Note: the PDK is modified. The flow below ran on IHP SG13G2 with a modified .lib file, in which the cells' delays, pin capacitances and power were randomly rescaled. The results are therefore not those of the original IHP SG13G2. The other PDK files (.lef, .gds, wire RC) are unchanged.

===== config.mk =====
export PLATFORM = ihp-sg13g2
export DESIGN_NAME = tech_rff_pipe_flat
export DESIGN_NICKNAME = d
export VERILOG_FILES = /design/src/rtl/tech_rff_pkg.sv /design/src/rtl/tech_rff_if.sv /design/src/rtl/tech_rff_stage.sv /design/src/rtl/tech_rff_pipe.sv /design/src/flat_wrapper.sv
export SDC_FILE = /design/constraint.sdc
export NUM_CORES = 1
export LEC_CHECK = 0
export ABC_AREA = 1
export BUFFER_PORTS_ARGS = -buffer_cell sg13g2_buf_1
export CAP_MARGIN = 30
export CELL_PAD_IN_SITES_DETAIL_PLACEMENT = 1
export CELL_PAD_IN_SITES_GLOBAL_PLACEMENT = 2
export CORE_ASPECT_RATIO = 0.8
export CORE_MARGIN = 20
export CORE_UTILIZATION = 34
export DETAILED_ROUTE_END_ITERATION = 8
export GPL_ROUTABILITY_DRIVEN = 0
export GPL_TIMING_DRIVEN = 0
export LIB_FILES = /design/modified/sg13g2_stdcell_typ_1p20V_25C.lib
export PLACE_DENSITY_LB_ADDON = 0.1
export SLEW_MARGIN = 40
export SYNTH_ARGS = -nofsm -noshare
export SYNTH_HDL_FRONTEND = slang
export SYNTH_SLANG_ARGS = --single-unit

===== constraint.sdc =====
create_clock -name clk -period 1.3 [get_ports clk]
set_input_delay 0.065 -clock clk [delete_from_list [all_inputs] [get_ports clk]]
set_output_delay 0.065 -clock clk [all_outputs]
set_load 0.005 [all_outputs]

===== src/rtl/tech_rff_pkg.sv =====
// Shared helpers for the elastic register pipeline: width functions and edge-select constants.
package tech_rff_pkg;

    localparam bit EDGE_POS = 1'b0;
    localparam bit EDGE_NEG = 1'b1;

    function automatic int clog2(input int n);
        int r;
        r = 0;
        while ((1 << r) < n) r++;
        return r;
    endfunction

    // Occupancy counter must represent 0..depth inclusive.
    function automatic int cnt_w(input int depth);
        int r;
        r = clog2(depth + 1);
        return (r < 1) ? 1 : r;
    endfunction

endpackage


===== src/rtl/tech_rff_if.sv =====
// Handshake bundle for tech_rff_pipe: upstream/downstream valid-ready, flush and occupancy.
interface tech_rff_if #(
    parameter int WIDTH = 8,
    parameter int DEPTH = 4
) ();
    import tech_rff_pkg::*;

    localparam int CNT_W = cnt_w(DEPTH);

    logic             flush;
    logic             in_valid;
    logic             in_ready;
    logic [WIDTH-1:0] in_data;
    logic             out_valid;
    logic             out_ready;
    logic [WIDTH-1:0] out_data;
    logic [CNT_W-1:0] count;

    modport master (
        output flush, in_valid, in_data, out_ready,
        input  in_ready, out_valid, out_data, count
    );

    modport slave (
        input  flush, in_valid, in_data, out_ready,
        output in_ready, out_valid, out_data, count
    );
endinterface


===== src/rtl/tech_rff_stage.sv =====
// One {valid,data} pipeline stage. Clear wins over load and leaves the data register untouched.
module tech_rff_stage
    import tech_rff_pkg::*;
#(
    parameter int               WIDTH    = 8,
    parameter logic [WIDTH-1:0] RST_VAL  = '0,
    parameter bit               NEG_EDGE = EDGE_POS
) (
    input  logic             clk,
    input  logic             reset,
    input  logic             clear,
    input  logic             load,
    input  logic             drain,
    input  logic [WIDTH-1:0] d_in,
    output logic             v_q,
    output logic [WIDTH-1:0] d_q
);

    logic             v_nxt;
    logic [WIDTH-1:0] d_nxt;

    always_comb begin
        v_nxt = v_q;
        d_nxt = d_q;
        if (clear) begin
            v_nxt = 1'b0;
        end else if (load) begin
            v_nxt = 1'b1;
            d_nxt = d_in;
        end else if (drain) begin
            v_nxt = 1'b0;
        end
    end

    if (NEG_EDGE) begin : g_neg
        always_ff @(negedge clk) begin
            if (!reset) begin
                v_q <= 1'b0;
                d_q <= RST_VAL;
            end else begin
                v_q <= v_nxt;
                d_q <= d_nxt;
            end
        end
    end else begin : g_pos
        always_ff @(posedge clk) begin
            if (!reset) begin
                v_q <= 1'b0;
                d_q <= RST_VAL;
            end else begin
                v_q <= v_nxt;
                d_q <= d_nxt;
            end
        end
    end

endmodule


===== src/rtl/tech_rff_pipe.sv =====
// WIDTH x DEPTH elastic register pipeline with bubble collapsing, flush and occupancy count.
module tech_rff_pipe
    import tech_rff_pkg::*;
#(
    parameter int               WIDTH    = 8,
    parameter int               DEPTH    = 4,
    parameter logic [WIDTH-1:0] RST_VAL  = '0,
    parameter bit               NEG_EDGE = EDGE_POS
) (
    input logic       clk,
    input logic       reset,
    tech_rff_if.slave bus
);

    localparam int CNT_W = cnt_w(DEPTH);

    logic [DEPTH-1:0] v;
    logic [DEPTH:0]   v_x;
    logic [DEPTH:0]   adv_x;
    logic [WIDTH-1:0] d [DEPTH];
    logic             accept;
    logic             deliver;
    logic [CNT_W-1:0] cnt_q;
    logic [CNT_W-1:0] cnt_nxt;

    // The sink is modelled as an always-valid stage that advances with out_ready.
    assign v_x = {1'b1, v};

    always_comb begin
        adv_x        = '0;
        adv_x[DEPTH] = bus.out_ready;
        for (int i = DEPTH - 1; i >= 0; i--) begin
            adv_x[i] = v_x[i] & (~v_x[i+1] | adv_x[i+1]);
        end
    end

    assign bus.in_ready = ~v[0] | adv_x[0];
    assign accept       = bus.in_valid & bus.in_ready;
    assign deliver      = adv_x[DEPTH-1];

    for (genvar g = 0; g < DEPTH; g++) begin : g_stage
        logic             ld;
        logic [WIDTH-1:0] din;

        if (g == 0) begin : g_head
            assign ld  = accept;
            assign din = bus.in_data;
        end else begin : g_body
            assign ld  = adv_x[g-1];
            assign din = d[g-1];
        end

        tech_rff_stage #(
            .WIDTH    (WIDTH),
            .RST_VAL  (RST_VAL),
            .NEG_EDGE (NEG_EDGE)
        ) u_stage (
            .clk   (clk),
            .reset (reset),
            .clear (bus.flush),
            .load  (ld),
            .drain (adv_x[g]),
            .d_in  (din),
            .v_q   (v[g]),
            .d_q   (d[g])
        );
    end

    always_comb begin
        cnt_nxt = cnt_q;
        if (bus.flush) begin
            cnt_nxt = '0;
        end else if (accept && !deliver) begin
            cnt_nxt = cnt_q + CNT_W'(1);
        end else if (!accept && deliver) begin
            cnt_nxt = cnt_q - CNT_W'(1);
        end
    end

    if (NEG_EDGE) begin : g_cnt_neg
        always_ff @(negedge clk) begin
            if (!reset) cnt_q <= '0;
            else        cnt_q <= cnt_nxt;
        end
    end else begin : g_cnt_pos
        always_ff @(posedge clk) begin
            if (!reset) cnt_q <= '0;
            else        cnt_q <= cnt_nxt;
        end
    end

    assign bus.out_valid = v[DEPTH-1];
    assign bus.out_data  = d[DEPTH-1];
    assign bus.count     = cnt_q;

endmodule


===== src/flat_wrapper.sv =====
// flat-port wrapper written by rule: the top's interface ports become plain ports
module tech_rff_pipe_flat import tech_rff_pkg::*;
#(
    parameter int               WIDTH    = 8,
    parameter int               DEPTH    = 4,
    parameter logic [WIDTH-1:0] RST_VAL  = '0,
    parameter bit               NEG_EDGE = EDGE_POS
)
  (clk, reset, bus_flush, bus_in_valid, bus_in_data, bus_out_ready, bus_in_ready, bus_out_valid, bus_out_data, bus_count);
  tech_rff_if #(.WIDTH(WIDTH), .DEPTH(DEPTH)) bus_i ();
  input logic clk;
  input logic reset;
  input wire logic [$bits(bus_i.flush)-1:0] bus_flush;
  input wire logic [$bits(bus_i.in_valid)-1:0] bus_in_valid;
  input wire logic [$bits(bus_i.in_data)-1:0] bus_in_data;
  input wire logic [$bits(bus_i.out_ready)-1:0] bus_out_ready;
  output wire logic [$bits(bus_i.in_ready)-1:0] bus_in_ready;
  output wire logic [$bits(bus_i.out_valid)-1:0] bus_out_valid;
  output wire logic [$bits(bus_i.out_data)-1:0] bus_out_data;
  output wire logic [$bits(bus_i.count)-1:0] bus_count;
  assign bus_i.flush = bus_flush;
  assign bus_i.in_valid = bus_in_valid;
  assign bus_i.in_data = bus_in_data;
  assign bus_i.out_ready = bus_out_ready;
  assign bus_in_ready = bus_i.in_ready;
  assign bus_out_valid = bus_i.out_valid;
  assign bus_out_data = bus_i.out_data;
  assign bus_count = bus_i.count;
  tech_rff_pipe #(.WIDTH(WIDTH), .DEPTH(DEPTH), .RST_VAL(RST_VAL), .NEG_EDGE(NEG_EDGE)) u_core (.clk(clk), .reset(reset), .bus(bus_i));
endmodule

===== ihp-sg13g2_excerpts/config.mk =====
# Excerpt of ihp-sg13g2/config.mk
# A value set with ?= is a default, which the design's own settings replace.
export DONT_USE_CELLS += \
sg13g2_lgcp_1 \
sg13g2_sighold \
sg13g2_slgcp_1 \
sg13g2_dfrbp_2
export IO_PLACER_V ?= Metal2
export IO_PLACER_H ?= Metal3
export MIN_ROUTING_LAYER    ?= Metal2
export MAX_ROUTING_LAYER    ?= Metal5

===== ihp-sg13g2_excerpts/tech.lef =====
# Excerpt of ihp-sg13g2/lef/sg13g2_tech.lef
LAYER Metal1
  TYPE ROUTING ;
  DIRECTION HORIZONTAL ;
  PITCH 0.42 ;
  WIDTH 0.16 ;
END Metal1
LAYER Metal2
  TYPE ROUTING ;
  DIRECTION VERTICAL ;
  PITCH 0.48 ;
  WIDTH 0.20 ;
END Metal2
LAYER Metal3
  TYPE ROUTING ;
  DIRECTION HORIZONTAL ;
  PITCH 0.42 ;
  WIDTH 0.20 ;
END Metal3
LAYER Metal4
  TYPE ROUTING ;
  DIRECTION VERTICAL ;
  PITCH 0.48 ;
  WIDTH 0.20 ;
END Metal4
LAYER Metal5
  TYPE ROUTING ;
  DIRECTION HORIZONTAL ;
  PITCH 0.42 ;
  WIDTH 0.20 ;
END Metal5
# Excerpt of ihp-sg13g2/lef/sg13g2_stdcell.lef
SITE CoreSite
  CLASS CORE ;
  SIZE 0.48 BY 3.78 ;
END CoreSite

===== ihp-sg13g2_excerpts/setRC.tcl =====
# Excerpt of ihp-sg13g2/setRC.tcl
# Resistance in kohm and capacitance in pF, per um of wire. Final timing uses extracted values instead.
set_layer_rc -layer Metal2 -resistance 2.53519E-03 -capacitance 1.69121E-04
set_layer_rc -layer Metal3 -resistance 1.54329E-03 -capacitance 1.82832E-04
set_layer_rc -layer Metal4 -resistance 6.31424E-04 -capacitance 1.66454E-04
set_layer_rc -layer Metal5 -resistance 6.84051E-04 -capacitance 8.57431E-05
set_wire_rc -signal -resistance 2.07259E-03 -capacitance 1.73072E-04
set_wire_rc -clock -resistance 2.48603E-03 -capacitance 1.44812E-04

===== ihp-sg13g2_excerpts/modified/cells.lib =====
/* modified .lib: these are not the original PDK's values */
/* An excerpt, not the whole library; the values are the modified ones that the flow read. Cells:
   for some kinds of gate, the type with the most instances after synthesis of run 1. Some cells of
   the worst setup path after layout of run 1 are included. Delay tables are given for some arcs of
   that path, cut to the rows and columns near its slews and loads. The other tables are samples,
   cut to their first index points. Other cells, attributes and tables are omitted. */
/* /design/modified/sg13g2_stdcell_typ_1p20V_25C.lib (modified) */
library (sg13g2_stdcell_typ_1p20V_25C) {
  delay_model : table_lookup;
  capacitive_load_unit (1,pf);
  leakage_power_unit : "1pW";
  time_unit : "1ns";
  voltage_unit : "1V";
  input_threshold_pct_fall : 50;
  input_threshold_pct_rise : 50;
  nom_voltage : 1.2;
  output_threshold_pct_fall : 50;
  output_threshold_pct_rise : 50;
  slew_lower_threshold_pct_fall : 20;
  slew_lower_threshold_pct_rise : 20;
  slew_upper_threshold_pct_fall : 80;
  slew_upper_threshold_pct_rise : 80;
  power_lut_template (POWER_7x7ds1) {
    variable_1 : input_transition_time;
    variable_2 : total_output_net_capacitance;
  }
  lu_table_template (TIMING_DELAY_7x7ds1) {
    variable_1 : input_net_transition;
    variable_2 : total_output_net_capacitance;
  }
  power_lut_template (passive_POWER_7x1ds1) {
    variable_1 : input_transition_time;
  }
  cell (sg13g2_a21oi_1) {
    area : 9.072;
    cell_leakage_power : 304.509;
    pin (Y) {
      direction : "output";
      function : "!((A1*A2)+B1)";
      timing () {
        related_pin : "A1";
        timing_sense : negative_unate;
        timing_type : combinational;
        cell_rise (TIMING_DELAY_7x7ds1) {
          index_1 ("0.0186, 0.0966");
          index_2 ("0.001, 0.0234");
          values ( \
            "0.0558231, 0.212657", \
            "0.0864509, 0.251283" \
          );
        }
      }
      internal_power () {
        related_pin : "B1";
        rise_power (POWER_7x7ds1) {
          index_1 ("0.0186, 0.0966, 0.174");
          index_2 ("0.001, 0.0234, 0.039");
          values ( \
            "0.00370403, 0.00444306, 0.00437489", \
            "0.00360585, 0.00403202, 0.00411135", \
            "0.0038602, 0.00390558, 0.00400386" \
          );
        }
      }
    }
    pin (A1) {
      direction : "input";
      capacitance : 0.0030742;
    }
    pin (A2) {
      direction : "input";
      capacitance : 0.00311048;
    }
    pin (B1) {
      direction : "input";
      capacitance : 0.00293586;
    }
  }
  cell (sg13g2_buf_1) {
    area : 7.2576;
    pin (X) {
      direction : "output";
      function : "A";
      timing () {
        related_pin : "A";
        timing_sense : positive_unate;
        timing_type : combinational;
        cell_rise (TIMING_DELAY_7x7ds1) {
          index_1 ("0.174, 0.3294, 0.6408");
          index_2 ("0.001, 0.0234, 0.039");
          values ( \
            "0.161909, 0.266415, 0.334375", \
            "0.207336, 0.316218, 0.38405", \
            "0.268407, 0.388452, 0.455703" \
          );
        }
      }
    }
    pin (A) {
      direction : "input";
      capacitance : 0.00337245;
    }
  }
  cell (sg13g2_buf_8) {
    area : 23.5872;
    cell_leakage_power : 1676.31;
    pin (X) {
      direction : "output";
      function : "A";
    }
    pin (A) {
      direction : "input";
      capacitance : 0.012763;
    }
  }
  cell (sg13g2_dfrbpq_1) {
    area : 48.9888;
    cell_leakage_power : 903.613;
    pin (Q) {
      direction : "output";
      function : "IQ";
    }
    pin (CLK) {
      direction : "input";
      capacitance : 0.00387755;
      internal_power () {
        rise_power (passive_POWER_7x1ds1) {
          index_1 ("0.0186, 0.0966, 0.174");
          values ( \
            "0.0122619, 0.0118332, 0.0118625" \
          );
        }
      }
    }
    pin (D) {
      direction : "input";
      capacitance : 0.00198747;
    }
    pin (RESET_B) {
      direction : "input";
      capacitance : 0.00712132;
    }
    ff (IQ,IQN) {
      clear : "RESET_B'";
      clocked_on : "CLK";
      next_state : "D";
    }
  }
  cell (sg13g2_dfrbpq_2) {
    area : 50.8032;
    pin (Q) {
      direction : "output";
      function : "IQ";
      timing () {
        related_pin : "CLK";
        timing_sense : non_unate;
        timing_type : rising_edge;
        cell_rise (TIMING_DELAY_7x7ds1) {
          index_1 ("0.0186, 0.0966, 0.174");
          index_2 ("0.001, 0.0468");
          values ( \
            "0.246194, 0.35169", \
            "0.301391, 0.406874", \
            "0.339151, 0.44461" \
          );
        }
      }
    }
    pin (CLK) {
      direction : "input";
      capacitance : 0.00389068;
    }
    pin (D) {
      direction : "input";
      capacitance : 0.00199259;
    }
    pin (RESET_B) {
      direction : "input";
      capacitance : 0.00718301;
    }
    ff (IQ,IQN) {
      clear : "RESET_B'";
      clocked_on : "CLK";
      next_state : "D";
    }
  }
  cell (sg13g2_inv_1) {
    area : 5.4432;
    cell_leakage_power : 76.8639;
    pin (Y) {
      direction : "output";
      function : "!(A)";
    }
    pin (A) {
      direction : "input";
      capacitance : 0.00338359;
    }
  }
  cell (sg13g2_inv_4) {
    area : 10.8864;
    pin (Y) {
      direction : "output";
      function : "!(A)";
      timing () {
        related_pin : "A";
        timing_sense : negative_unate;
        timing_type : combinational;
        cell_fall (TIMING_DELAY_7x7ds1) {
          index_1 ("0.0186, 0.0966, 0.174");
          index_2 ("0.001, 0.0936");
          values ( \
            "0.0190296, 0.0843737", \
            "0.037417, 0.137682", \
            "0.0467227, 0.177404" \
          );
        }
      }
    }
    pin (A) {
      direction : "input";
      capacitance : 0.0132409;
    }
  }
  cell (sg13g2_nand2_1) {
    area : 7.2576;
    cell_leakage_power : 121.868;
    pin (Y) {
      direction : "output";
      function : "!(A*B)";
      timing () {
        related_pin : "A";
        timing_sense : negative_unate;
        timing_type : combinational;
        cell_rise (TIMING_DELAY_7x7ds1) {
          index_1 ("0.0186, 0.0966");
          index_2 ("0.001, 0.0234, 0.039");
          values ( \
            "0.039075, 0.1494, 0.223765", \
            "0.0751736, 0.222762, 0.299781" \
          );
        }
      }
    }
    pin (A) {
      direction : "input";
      capacitance : 0.00415574;
    }
    pin (B) {
      direction : "input";
      capacitance : 0.00428849;
    }
  }
  cell (sg13g2_nor2_2) {
    area : 10.8864;
    pin (Y) {
      direction : "output";
      function : "!(A+B)";
      timing () {
        related_pin : "B";
        timing_sense : negative_unate;
        timing_type : combinational;
        cell_rise (TIMING_DELAY_7x7ds1) {
          index_1 ("0.0186, 0.0966");
          index_2 ("0.001, 0.0234, 0.039");
          values ( \
            "0.0304397, 0.0973309, 0.142075", \
            "0.0505532, 0.130577, 0.176326" \
          );
        }
      }
    }
    pin (A) {
      direction : "input";
      capacitance : 0.00603545;
    }
    pin (B) {
      direction : "input";
      capacitance : 0.00582849;
    }
  }
  cell (sg13g2_nor2b_1) {
    area : 9.072;
    cell_leakage_power : 343.881;
    pin (Y) {
      direction : "output";
      function : "!(A+!B_N)";
    }
    pin (A) {
      direction : "input";
      capacitance : 0.00304042;
    }
    pin (B_N) {
      direction : "input";
      capacitance : 0.00235657;
    }
  }
  cell (sg13g2_o21ai_1) {
    area : 9.072;
    cell_leakage_power : 164.632;
    pin (Y) {
      direction : "output";
      function : "!((A1+A2)*B1)";
      timing () {
        related_pin : "A1";
        timing_sense : negative_unate;
        timing_type : combinational;
        cell_rise (TIMING_DELAY_7x7ds1) {
          index_1 ("0.0186, 0.0966");
          index_2 ("0.001, 0.0234");
          values ( \
            "0.070852, 0.237045", \
            "0.101069, 0.271394" \
          );
        }
      }
      internal_power () {
        related_pin : "B1";
        rise_power (POWER_7x7ds1) {
          index_1 ("0.0186, 0.0966, 0.174");
          index_2 ("0.001, 0.0234, 0.039");
          values ( \
            "0.00184697, 0.00240706, 0.00239875", \
            "0.00167971, 0.00214965, 0.00219215", \
            "0.00184142, 0.00199189, 0.0021406" \
          );
        }
      }
    }
    pin (A1) {
      direction : "input";
      capacitance : 0.00340527;
    }
    pin (A2) {
      direction : "input";
      capacitance : 0.00337401;
    }
    pin (B1) {
      direction : "input";
      capacitance : 0.00324173;
    }
  }
  cell (sg13g2_tiehi) {
    area : 7.2576;
    cell_leakage_power : 123.1;
    pin (L_HI) {
      direction : "output";
      function : "1";
    }
  }
  cell (sg13g2_xor2_1) {
    area : 14.5152;
    cell_leakage_power : 232.869;
    pin (X) {
      direction : "output";
      function : "(A^B)";
      timing () {
        related_pin : "A";
        timing_sense : non_unate;
        timing_type : combinational;
        cell_rise (TIMING_DELAY_7x7ds1) {
          index_1 ("0.0186, 0.0966, 0.174");
          index_2 ("0.001, 0.0234, 0.039");
          values ( \
            "0.0675351, 0.219267, 0.323188", \
            "0.100441, 0.257332, 0.361591", \
            "0.120577, 0.289374, 0.394506" \
          );
        }
      }
    }
    pin (A) {
      direction : "input";
      capacitance : 0.00712413;
    }
    pin (B) {
      direction : "input";
      capacitance : 0.00636816;
    }
  }
}

The following results are with the modified .lib, not the original.
Yosys cells after proc, flatten, opt, wreduce, memory -nomap -nowiden --
Cells that the tools add are included.
Word-level totals: bits in registers 39, bits of input ports 13, output and inout port bits 13, logic and storage cells 50
Cells by class: add/subtract/negate cells 2, muxes and demuxes 10, bitwise logic cells 15, reductions and logical operators 14
Operators with widths (number):
- nonzero test 2 bit | 5
- two-way mux 1 bit | 8
- AND reduction 2 bit | 4
- two-way mux 3 bit | 2
- NOT 1 bit | 6
- AND 1 bit | 5
- bitwise OR 1 bit | 4
- adder 3 x 1 -> 3 bit (second input constant) | 1
- subtractor 3 x 1 -> 3 bit (second input constant) | 1
- logical AND 1 bit | 2
- logical NOT 1 bit | 2
- OR reduction 2 bit | 1

Longest topological paths before layout --
Gate-level depths: netlist of run 1.
depth in word-level cells 13, mapped depth 10, depth with buffers taken out 10

Modules after synthesis --
Synthesis of run 1 repeated with hierarchy kept, for this count alone.
Unflattened totals: cell total of the unflattened synthesis 208, area total of the unflattened synthesis 3353.0 um^2
By module, submodules not included:
- tech_rff_stage | instances 4, cells each 41, area an instance 711.2 um^2, seq. area each 440.9 um^2
- tech_rff_pipe | instances 1, cells each 44, area an instance 508.0 um^2, seq. area each 147.0 um^2

Worst setup path before layout of run 1 --
Ideal clock, no wire load.
kind register -> register, from register u_core.g_stage[3].u_stage.v_q, to register u_core.g_stage[0].u_stage.d_q[5], setup time 186 ps, arrival 1092 ps, required time 1114 ps, setup slack 22 ps, stages on the path, launching flop included 9, path buffers 1, period minus slack after synthesis 1278 ps, cell sequence dfrbpq_1 > inv_4 > nor2_2 > inv_4 > nor4_2 > nor3_2 > buf_8 > o21ai_1 > a21oi_1
On the way: longest elaborated chain between the ends 10, elaborated cells on any way between the ends 11, classes of those cells bitwise (10); reduce/logical (1)
Ends and longest elaborated chain:
- from (decl) | RTL line tech_rff_stage.sv:15 | output logic v_q,
- from (signal assigned) | RTL line tech_rff_stage.sv:51 | v_q <= v_nxt;
- AND 1 bit or NOT 1 bit (tied branches) | RTL line tech_rff_pipe.sv:33 | adv_x[i] = v_x[i] & (~v_x[i+1] | adv_x[i+1]);
- bitwise OR 1 bit * | RTL line tech_rff_pipe.sv:33
- AND 1 bit * | RTL line tech_rff_pipe.sv:33
- bitwise OR 1 bit * | RTL line tech_rff_pipe.sv:33
- AND 1 bit * | RTL line tech_rff_pipe.sv:33
- bitwise OR 1 bit * | RTL line tech_rff_pipe.sv:33
- AND 1 bit * | RTL line tech_rff_pipe.sv:33
- bitwise OR 1 bit * | RTL line tech_rff_pipe.sv:37 | assign bus.in_ready = ~v[0] | adv_x[0];
- AND 1 bit * | RTL line tech_rff_pipe.sv:38 | assign accept = bus.in_valid & bus.in_ready;
- AND reduction 2 bit (no line) *
- to (signal assigned) | RTL line tech_rff_stage.sv:52 | d_q <= d_nxt;
- to (decl) | RTL line tech_rff_stage.sv:16 | output logic [WIDTH-1:0] d_q
Every way passes the cells marked *; elsewhere a longest branch is shown, timed or not. A chain may end at the register's enable or synchronous reset.

Final worst setup path of run 1 --
from register u_core.g_stage[3].u_stage.v_q, to output port bus_in_ready
On the way: longest elaborated chain between the ends 8, elaborated cells on any way between the ends 9, classes of those cells bitwise (9)
Ends and longest elaborated chain:
- AND 1 bit or NOT 1 bit (tied branches) | RTL line tech_rff_pipe.sv:33
- bitwise OR 1 bit * | RTL line tech_rff_pipe.sv:33
- AND 1 bit * | RTL line tech_rff_pipe.sv:33
- bitwise OR 1 bit * | RTL line tech_rff_pipe.sv:33
- AND 1 bit * | RTL line tech_rff_pipe.sv:33
- bitwise OR 1 bit * | RTL line tech_rff_pipe.sv:33
- AND 1 bit * | RTL line tech_rff_pipe.sv:33
- bitwise OR 1 bit * | RTL line tech_rff_pipe.sv:37
- to (decl) | RTL line flat_wrapper.sv:17 | output wire logic [$bits(bus_i.in_ready)-1:0] bus_in_ready;
Marks and branches as above.

Use of the excerpt's cells after synthesis of run 1 --
Instances and area:
- dfrbpq_1 | number 39, area 1910.6 um^2
- inv_1 | number 39, area 212.3 um^2
- a21oi_1 | number 36, area 326.6 um^2
- o21ai_1 | number 32, area 290.3 um^2
- nor2b_1 | number 7, area 63.5 um^2
- nor2_2 | number 3, area 32.7 um^2
- buf_8 | number 2, area 47.2 um^2
- inv_4 | number 2, area 21.8 um^2
- buf_1 | number 2, area 14.5 um^2
- xor2_1 | number 1, area 14.5 um^2
- nand2_1 | number 1, area 7.3 um^2
- tiehi | number 1, area 7.3 um^2
- other types (10) | number 26, area 299.4 um^2
- total | number 191, area 3247.8 um^2

Slew, load and delay along the final worst setup path of run 1 --
Extracted parasitics: loads include the wires, and delays are computed at the effective capacitance, not at the whole load.
Launch: kind register -> output, clock arrival at the launching flip-flop 0.4193 ns
Arcs:
- dfrbpq_2 | pins CLK to Q, transitions rise to rise, wire delay to the input 0.0000 ns, input transition 0.0718 ns, output load 0.0179 pF, arc delay 0.3226 ns
- inv_4 | pins A to Y, transitions rise to fall, wire delay to the input 0.0001 ns, input transition 0.0718 ns, output load 0.0109 pF, arc delay 0.0411 ns
- nor2_2 | pins B to Y, transitions fall to rise, wire delay to the input 0.0001 ns, input transition 0.0268 ns, output load 0.0208 pF, arc delay 0.0926 ns
- inv_4 | pins A to Y, transitions rise to fall, wire delay to the input 0.0003 ns, input transition 0.1009 ns, output load 0.0168 pF, arc delay 0.0553 ns
- nor4_2 | pins D to Y, transitions fall to rise, wire delay to the input 0.0002 ns, input transition 0.0368 ns, output load 0.0185 pF, arc delay 0.1704 ns
- buf_1 | pins A to X, transitions rise to rise, wire delay to the input 0.0002 ns, input transition 0.2034 ns, output load 0.0084 pF, arc delay 0.2054 ns
- inv_2 | pins A to Y, transitions rise to fall, wire delay to the input 0.0001 ns, input transition 0.0755 ns, output load 0.0077 pF, arc delay 0.0475 ns
- buf_1 | pins A to X, transitions fall to fall, wire delay to the input 0.0001 ns, input transition 0.0314 ns, output load 0.0069 pF, arc delay 0.1134 ns
At the end point: arrival 1.4686 ns, required time 1.2350 ns, setup slack -0.2336 ns

The following results are with the modified .lib, not the original.
==> results of run 1 <==
-- registers in the layout, indices dropped and copies added, names as in the netlist --
register	count
u_core.g_stage.u_stage.v_q	4
u_core.g_stage.u_stage.d_q	32
u_core.bus.count	3
-- area by class of cell --
cell class | count | area [um2] | area share [%]
buffer | 7 | 94.3 | 2.09
sequential | 39 | 1910 | 42.4
tie | 39 | 283 | 6.28
clock buffer | 10 | 140 | 3.10
timing repair buffer | 58 | 724 | 16.1
inverter | 44 | 279 | 6.20
multi-input combinational | 100 | 1080 | 23.9
-- synthesized netlist by cell type --
library cell   n  area share [%]
nor2_2         3             1.0
buf_1          2            0.45
inv_8          2             1.1
nor2_1         7             1.6
nor3_1         5             1.4
dfrbpq_1      39              59
buf_2          2            0.56
nand2_1        1            0.22
tiehi          1            0.22
buf_8          2             1.5
xor2_1         1            0.45
o21ai_1       32             8.9
inv_4          2            0.67
inv_1         39             6.5
a21oi_2        2            0.89
a21oi_1       36              10
nor2b_1        7             2.0
buf_4          1            0.45
inv_2          1            0.22
nor4_1         1            0.34
nor4_2         1            0.67
nor3_2         4             2.0
-- kinds of logic after synthesis --
| family | after synthesis | share of synthesized area (%) |
|---|---|---|
| flops | 39 | 58.8 |
| compound gates | 70 | 19.9 |
| xor+xnor | 1 | 0.447 |
| simple gates | 29 | 9.16 |
| other cells | 1 | 0.223 |
| buf+inv | 51 | 11.5 |
-- worst paths after layout --
check	startpoint	to	slack, ns	cells after the start
setup / recovery	u_core.g_stage[3].u_stage.v_q	bus_in_ready	-0.23	7
hold / removal	bus_out_ready	u_core.g_stage[3].u_stage.v_q	-0.007	4
setup reg to reg	u_core.g_stage[3].u_stage.v_q	u_core.bus.count[2]	-0.21	11
hold reg to reg	u_core.g_stage[2].u_stage.d_q[2]	u_core.g_stage[3].u_stage.d_q[2]	0.44	2
-- report_power, final --
part / internal (W) / total, W / switching, W
logic: 0.0000952 / 0.000185 / 0.0000902
clock network: 0.000319 / 0.000654 / 0.000334
registers: 0.00183 / 0.00184 / 0.0000133
-- layer usage --
layer	part of all wire [%]	track usage, %	up-vias	routed length (um)
Metal2	52	11.3	624	3120
Metal3	47	7.88	9	2830
Metal1	-	-	820	-
Metal4	0.70	0	0	42
Metal5	0	0	-	0
-- stage by stage --
stage                     hold slack [ns]  util (%)  TNS (ns)  setup slack, ns
after floorplan                     0.180         -         0           0.0218
after global placement              0.301      40.9     -2.06           -0.152
after global routing              -0.0292      49.8     -6.44           -0.359
final                            -0.00741      49.8     -3.21           -0.234
after detailed placement            0.306      41.4     -8.64           -0.522
after CTS                         -0.0281      48.7     -3.57           -0.285
-- critical path: stages, from the launching register on --
cell	delay (ns)
dfrbpq_2	0.32
inv_4	0.04
nor2_2	0.09
inv_4	0.06
nor4_2	0.17
buf_1	0.21
inv_2	0.05
buf_1	0.11
-- what timing repair did --
item | CTS | global route
gates resized for setup | 39 | 13
setup buffers | 16 | 3
hold endpoints to repair | 12 | 1
endpoints found under the setup margin | 32 | 38
pin swaps | 21 | 3
gates cloned | 0 | 0
==> metrics.yaml, run 1 <==
status:
  outcome: "finished, violations left"
  violations: "hold timing, setup timing"
worst_setup_path:
  critPathRequiredTime_ns: 1.24
  cp.arrival_ns: 1.47
  path_class: "reg -> out"
  critPathMaxFanout: 3
  startpoint_type: "register"
  crit_path_end_kind: "primary output"
cts:
  cts_sinks: 39
  cts_buffers: 9
  cts-root-buf: "buf_4"
  clockBufferDepth: 2
  cts-htree-levels: 3
  clk_pin_slew_ns: 0.07
  cts_tree: "built"
  clock_latency_ns: 0.43
  cts_hold_buffers: 10
detailed_routing:
  wl_mm: 5.99
  drt_pass1_iterations: 4
  route.vias.total: 1453
  final_antenna_net_count: 0
  wl_per_cell_um: 20.2
  drt_iter0_markers: 66
  viasPerCell: 4.89
  post-route-drc-count: 0
final_layout:
  final_common_cell: "tiehi"
  fill_cells: 622
  final_cell_mix: "tiehi (39), inv_1 (38), dfrbpq_1 (38)"
  fin_area_um2: 4510
  nets: 311
  syn_to_final_growth_pct: 38.8
  drive_gt1_share_pct: 22.6
  final_cells: 297
  diodes: 0
timing:
  drv_slew: 0
  rsz0062_at_grt: "true"
  fin_crit_ns: 1.53
  relSlewSlack_pct: 86.8
  drv_fanout: 0
  clock_skew_ns: 0.00671
  period_share_pct: 118
  holdWs_ns: -0.00741
  max_clock_freq_ghz: 0.652
  tightest_slew_ns: 0.330
  setup_ws_ns: -0.234
  setup_viol: 32
  hold_viol: 1
pwr:
  ir_drop_mv: 3.54
  total_power_w: 0.00268
  power_leakage_nw: 608
  power_density_nw_per_um2: 594
floorplanning:
  die_width_um: 149
  taps: 0
  ios: 26
  initial_utilization_pct: 35.8
  chipHeight_um: 127
  design.core.area_um2: 9060
  rows: 22
  dieArea_um2: 19000
placement:
  placed_area_um2: 3760
  dp.cells: 261
  port_buffers: 25
  hpwl_mm: 4.03
logic_synthesis:
  synth.cell_area_um2: 3250
  syn-instance-count: 191
  yosysWarningCount: 1
  avgSynthCellArea_um2: 17.0
  ys_types: 22
  ys_seq_elements: 39
  yosysSeqAreaShare_pct: 58.8
hold_path:
  hold_class: "in -> reg"
grt:
  grt_pass1_vias: 1664
  grt_max_degree: 9
  grtUsageTotal_pct: 4.68
  overflow: 0
  grt_first_pass_wirelength_mm: 9.66
  antenna_found_initial: 0
run:
  cap_violations: 0
Note: power is estimated with default switching activity, not from simulation.
==> inputs of run 2 (changes only) <==
--- a/config.mk
+++ b/config.mk
@@ -11,7 +11,7 @@
 export CELL_PAD_IN_SITES_DETAIL_PLACEMENT = 1
 export CELL_PAD_IN_SITES_GLOBAL_PLACEMENT = 2
 export CORE_ASPECT_RATIO = 0.8
-export CORE_MARGIN = 20
+export CORE_MARGIN = 18
 export CORE_UTILIZATION = 34
 export DETAILED_ROUTE_END_ITERATION = 8
 export GPL_ROUTABILITY_DRIVEN = 0
The following results are with the modified .lib, not the original.
==> run 2 against run 1 <==
Compared with the run above:
- the run ends with setup timing unresolved
- die area fell by 5.7%
- fmax increased by 0.51%
- global-route usage increased by 0.12 points
- first-iteration DRC count fell by 20%
- cell count shrank 1.0%
- largest power group unchanged
- clock power hardly changed
- via count down 0.62%
- clock-buffer cell count stayed put
==> metrics.yaml, run 2 (synthesis gave the netlist of run 1 again) <==
final_layout:
  syn_to_final_growth_pct: 40.0
  diodes: 0  # unchanged
  nets: 308  # -0.96%
  largest_register_ffs: 32  # unchanged
  fill_cells: 610  # -1.9%
  multi_input_area_um2: 1090  # +1.2%
  top_register: "u_core.g_stage.u_stage.d_q"
  final_cell_mix: "inv_1 (39), tiehi (39), dfrbpq_1 (38)"
  drive_gt1_share_pct: 22.8  # +0.23 points
  seq_area_um2: 1910  # unchanged
  final_util_pct: 50.2  # +0.42 points
worst_setup_path:
  worst_path_max_delay_cell: "dfrbpq_2"
  cp.buffers_inverters: 5  # unchanged
  critPathRequiredTime_ns: 1.54  # +0.30 ns
  startpoint_type: "register"
  path_delay_family: "buffers and inverters"
  worst-r2r-setup-slack_ns: -0.23  # -0.02 ns
  critPathMaxFanout: 8  # +5
  path_cells: "inv_4 -> nor2_2 -> inv_4 -> nor2_2 -> buf_1 -> nor3_2 -> buf_8 -> buf_16 -> o21ai_1 -> a21oi_1"
  worstReg2RegStart: "u_core.g_stage[3].u_stage.v_q"
  crit_path_end_kind: "register"
  worst-path-stages: 10  # +3
  r2r_end: "u_core.g_stage[2].u_stage.d_q[6]"
  r2r_cells: 10  # -1
  crit_path_max_incr_delay_ns: 0.32  # about the same
  cp.arrival_ns: 1.76  # +0.29 ns
  path_class: "reg -> reg"
cts:
  cts_tree: "built"
  clk_pin_slew_ns: 0.07  # about the same
  clockBufferDepth: 2  # unchanged
  cts-root-buf: "buf_4"
  clock_latency_ns: 0.42  # about the same
  cts_buffers: 9  # unchanged
  cts-htree-levels: 3  # unchanged
  cts_sinks: 39  # unchanged
pwr:
  pwr-share-clk_pct: 24.3  # about the same
  p_int_w: 0.00224  # about the same
  comb_power_share_pct: 6.9  # about the same
  switchingPower_w: 0.000433  # -1.0%
  power_leakage_nw: 607  # -0.13%
  ir_drop_mv: 3.66  # +3.5%
  swShare_pct: 16.2  # -0.15 points
  power_frac_seq_pct: 68.8  # about the same
  total_power_w: 0.00267  # -0.13%
  power_density_nw_per_um2: 588  # -0.97%
floorplanning:
  dieArea_um2: 17900  # -5.7%
  design.core.area_um2: 9060  # unchanged
  taps: 0  # unchanged
  die_width_um: 145  # -2.7%
  initial_utilization_pct: 35.8  # unchanged
  ios: 26  # unchanged
  chipHeight_um: 123  # -3.1%
  rows: 22  # unchanged
timing:
  drv_fanout: 0  # unchanged
  clock_skew_ns: 0.00596  # -0.000751 ns
  period_share_pct: 117  # -0.60 points
  rsz0062_at_grt: "true"
  relSlewSlack_pct: 86.7  # -0.10 points
  setup_viol: 35  # +9.4%
  holdWs_ns: 0.0838  # +0.0912 ns
  tightest_slew_ns: 0.333  # +0.00258 ns
  hold_viol: 0  # -1
  fin_crit_ns: 1.53  # -0.00775 ns
  setup_ws_ns: -0.226  # +0.00775 ns
  max_clock_freq_ghz: 0.655  # +0.51%
  drv_slew: 0  # unchanged
grt:
  grt_first_pass_wirelength_mm: 9.57  # -0.90%
  grt_pass1_vias: 1644  # -1.2%
  grtUsageTotal_pct: 4.81  # +0.12 points
  overflow: 0  # unchanged
  antenna_found_initial: 0  # unchanged
  grt_max_degree: 9  # unchanged
detailed_routing:
  route.vias.total: 1444  # -0.62%
  drt_pass1_iterations: 4  # unchanged
  viasPerCell: 4.91  # +0.39%
  wl_mm: 5.72  # -4.4%
  final_antenna_net_count: 0  # unchanged
  post-route-drc-count: 0  # unchanged
  wl_per_cell_um: 19.5  # -3.4%
  drt_iter0_markers: 53  # -20%
hold_path:
  hold_class: "in -> reg"
  min_to: "u_core.g_stage[3].u_stage.v_q"
  hp-start: "bus_out_ready"
  hold_depth: 5  # +1
status:
  outcome: "finished, violations left"
  violations: "setup timing"
placement:
  hpwl_mm: 4.04  # +0.39%
  port_buffers: 25  # unchanged
  post-place-ws_ns: -0.459  # +0.0634 ns
run:
  cap_violations: 0  # unchanged
run 2: cell types whose count changed in the layout (fill, tap and decap cells not counted), moves of 2 or more:
cell	previous run	this run
buf_2	6	3
a21oi_2	19	24
buf_1	37	35
a21oi_1	19	14
run 2: timing repair:
| action | 4_1_cts | 5_1_grt |
|---|---|---|
| resized for setup | 36 | 20 |
| hold buffers | 10 | 0 |
| pin swaps | 17 | 17 |
| setup buffers | 10 | 4 |
| hold endpoints to repair | 12 | 0 |
| endpoints found under the setup margin | 32 | 36 |
run 2: worst reg2reg max path, delay by kind of cell (launching register included):
kind | cells | stage delay [ns]
compound gates | 2 | 0.15
buf+inv | 5 | 0.58
flops | 1 | 0.32
simple gates | 3 | 0.31
run 2: worst max-delay path by stage:
stage                             startpoint                               end  slack [ns]
2_1_floorplan  u_core.g_stage[3].u_stage.v_q  u_core.g_stage[0].u_stage.d_q[5]        0.02
3_3_place_gp   u_core.g_stage[3].u_stage.v_q  u_core.g_stage[0].u_stage.d_q[6]       -0.16
3_5_place_dp   u_core.g_stage[3].u_stage.v_q  u_core.g_stage[0].u_stage.d_q[5]       -0.46
4_1_cts        u_core.g_stage[3].u_stage.v_q               u_core.bus.count[2]       -0.23
5_1_grt        u_core.g_stage[3].u_stage.v_q               u_core.bus.count[2]       -0.37
6_report       u_core.g_stage[3].u_stage.v_q  u_core.g_stage[2].u_stage.d_q[6]       -0.23
run 2: metrics by stage:
stage	cells	TNS, ns	cell area, um2
CTS	291	-3.85	4370
floorplan	229	0	3520
finish	294	-3.86	4550
detailed placement	261	-8.31	3760
global route	294	-7.63	4550
global placement	254	-2.04	3710
run 2: routing by layer:
layer | GRT usage (%) | wire (um) | vias to the layer above
Metal1 | - | - | 822
Metal3 | 8.45 | 2740 | 2
Metal4 | 0 | 2 | 0
Metal5 | 0 | 0 | -
Metal2 | 11.1 | 2980 | 620
run 2: power groups by stage:
| stage | Sequential [W] | Combinational [W] | Clock [W] |
|---|---|---|---|
| 2_1_floorplan | 0.00188 | 0.0000874 | 0 |
| 3_3_place_gp | 0.00188 | 0.000120 | 0 |
| 3_5_place_dp | 0.00188 | 0.000124 | 0 |
| 4_1_cts | 0.00184 | 0.000174 | 0.000677 |
| 5_1_grt | 0.00184 | 0.000204 | 0.000730 |
| 6_report | 0.00184 | 0.000185 | 0.000651 |
run 2: final cells by class:
cell class | instances | area share [%]
multi-input combinational | 100 | 23.9
buffer | 7 | 2.39
sequential | 39 | 42.1
inverter | 44 | 6.11
clock buffer | 10 | 3.07
tie | 39 | 6.23
timing repair buffer | 55 | 16.2
==> inputs of run 3 (changes only) <==
--- a/config.mk
+++ b/config.mk
@@ -18,6 +18,7 @@
 export GPL_TIMING_DRIVEN = 0
 export LIB_FILES = /design/modified/sg13g2_stdcell_typ_1p20V_25C.lib
 export PLACE_DENSITY_LB_ADDON = 0.1
+export SETUP_SLACK_MARGIN = 0.02
 export SLEW_MARGIN = 40
 export SYNTH_ARGS = -nofsm -noshare
 export SYNTH_HDL_FRONTEND = slang
The following results are with the modified .lib, not the original.
==> run 3 against run 2 <==
Compared with the run above:
- the run still ends with setup timing unresolved
- critical path depth unchanged
- die area stayed put
- final area fell by 0.16%
- cell count increased by 0.34%
- combinational power barely moved
- sequential share of layout area increased by 0.067 points
- worst hold slack worse by 0.0054 ns
- first-iteration DRC count decreased by 23%
- clock skew barely moved
- critical path type unchanged
- global-route usage is essentially flat
- total power about the same
==> metrics.yaml, run 3 (synthesis gave the netlist of run 1 again) <==
final_layout:
  fill_cells: 612  # +0.33%
  syn_to_final_growth_pct: 39.8
  fin_area_um2: 4540  # -0.16%
  top_register: "u_core.g_stage.u_stage.d_q"
  diodes: 0  # unchanged
  final_cell_mix: "inv_1 (39), tiehi (39), dfrbpq_1 (38)"
  largest_register_ffs: 32  # unchanged
  drive_gt1_share_pct: 22.0  # -0.76 points
  nets: 309  # +0.32%
  final_util_pct: 50.1  # -0.080 points
timing:
  hold_viol: 0  # unchanged
  drv_slew: 0  # unchanged
  tightest_slew_ns: 0.341  # +0.00759 ns
  rsz0062_at_grt: "true"
  max_clock_freq_ghz: 0.656  # about the same
  clock_skew_ns: 0.00588  # -0.0000817 ns
  setup_ws_ns: -0.225  # +0.000966 ns
  relSlewSlack_pct: 86.4  # -0.30 points
  fin_crit_ns: 1.52  # -0.000966 ns
  setup_viol: 36  # +2.9%
  period_share_pct: 117  # about the same
  drv_fanout: 0  # unchanged
cts:
  cts_sinks: 39  # unchanged
  clockBufferDepth: 2  # unchanged
  cts_tree: "built"
  cts_buffers: 9  # unchanged
  clock_latency_ns: 0.42  # about the same
  cts-htree-levels: 3  # unchanged
  cts-root-buf: "buf_4"
  clk_pin_slew_ns: 0.07  # about the same
floorplanning:
  chipHeight_um: 123  # unchanged
  die_width_um: 145  # unchanged
  design.core.area_um2: 9060  # unchanged
  taps: 0  # unchanged
  ios: 26  # unchanged
  initial_utilization_pct: 35.8  # unchanged
  dieArea_um2: 17900  # unchanged
  rows: 22  # unchanged
pwr:
  power_density_nw_per_um2: 589  # +0.16%
  ir_drop_mv: 3.70  # +0.96%
  power_leakage_nw: 607  # about the same
hold_path:
  hold_class: "in -> reg"
grt:
  grt_pass1_vias: 1643  # -0.061%
  grt_first_pass_wirelength_mm: 9.61  # +0.46%
  grt_max_degree: 9  # unchanged
  antenna_found_initial: 0  # unchanged
  grtUsageTotal_pct: 4.82  # +0.017 points
  overflow: 0  # unchanged
worst_setup_path:
  path_cells: "inv_4 -> nor2_2 -> inv_4 -> nor2_2 -> buf_1 -> nor3_2 -> buf_8 -> buf_16 -> o21ai_1 -> a21oi_1"
  crit_path_max_incr_delay_ns: 0.32  # about the same
  path_class: "reg -> reg"
  startpoint_type: "register"
  critPathRequiredTime_ns: 1.54  # about the same
  path_delay_family: "buffers and inverters"
  cp.buffers_inverters: 5  # unchanged
  worst_path_max_delay_cell: "dfrbpq_2"
  cp.arrival_ns: 1.77  # about the same
  critPathMaxFanout: 8  # unchanged
  worst-r2r-setup-slack_ns: -0.22  # about the same
  crit_path_end_kind: "register"
detailed_routing:
  viasPerCell: 4.91  # about the same
  drt_pass1_iterations: 4  # unchanged
  wl_mm: 5.75  # +0.42%
  final_antenna_net_count: 0  # unchanged
  route.vias.total: 1448  # +0.28%
  post-route-drc-count: 0  # unchanged
  drt_iter0_markers: 41  # -23%
  wl_per_cell_um: 19.5  # about the same
run:
  cap_violations: 0  # unchanged
placement:
  placed_area_um2: 3760  # unchanged
  hpwl_mm: 4.04  # unchanged
  port_buffers: 25  # unchanged
status:
  violations: "setup timing"
  outcome: "finished, violations left"
==> run 3: cell types whose count changed in the layout (fill, tap and decap cells not counted) <==
cell	delta
buf_2	+1
a21oi_2	-3
a21oi_1	+3
==> run 3: cell type report <==
class | count | area, um2 | share of cell area (%)
multi-input combinational | 100 | 1070 | 23.6
timing repair buffer | 56 | 746 | 16.4
tie | 39 | 283 | 6.24
buffer | 7 | 109 | 2.40
inverter | 44 | 278 | 6.12
clock buffer | 10 | 140 | 3.08
sequential | 39 | 1910 | 42.1
==> run 3: path summary, 6_finish.rpt <==
path | to | cells after the start | from
worst max-delay path | u_core.g_stage[2].u_stage.d_q[6] | 10 | u_core.g_stage[3].u_stage.v_q
worst min-delay path | u_core.g_stage[3].u_stage.v_q | 5 | bus_out_ready
worst max register to register | u_core.g_stage[2].u_stage.d_q[6] | 10 | u_core.g_stage[3].u_stage.v_q
worst min register to register | u_core.g_stage[1].u_stage.d_q[5] | 2 | u_core.g_stage[0].u_stage.d_q[5]
==> run 3: tightest hold or removal path, stage by stage <==
cell and delay [ns]:
buf_1 0.11, nor2_2 0.07, inv_4 0.04, buf_1 0.10, a21oi_1 0.07
==> run 3: metrics by stage <==
step	setup WS, ns	TNS [ns]	hold WS (ns)	total power, W	instances
floorplan	0.0218	0	0.180	0.00196	229
global placement	-0.160	-2.04	0.297	0.00200	254
detailed placement	-0.459	-8.31	0.306	0.00200	261
CTS	-0.235	-3.86	-0.0424	0.00269	291
global route	-0.370	-7.67	0.0730	0.00277	295
finish	-0.225	-3.52	0.0784	0.00268	295
==> run 3: what timing repair did <==
| item | CTS | global route |
|---|---|---|
| endpoints found under the hold margin | 12 | 0 |
| setup endpoints to repair | 32 | 36 |
| setup buffers | 10 | 5 |
| resized for setup | 37 | 16 |
| pin swaps | 17 | 12 |
| hold buffers | 10 | 0 |
| gates cloned | 0 | 0 |
==> run 3: power by group <==
part,total [W],switching (W),internal (W)
clock network,0.000651,0.000332,0.000319
registers,0.00184,0.0000130,0.00183
logic,0.000185,0.0000890,0.0000961
==> run 3: layer usage <==
layer	wire (um)	vias up	GRT usage, %
Metal1	-	826	-
Metal2	3020	622	11.2
Metal3	2730	0	8.45
Metal4	0	0	0
Metal5	0	-	0
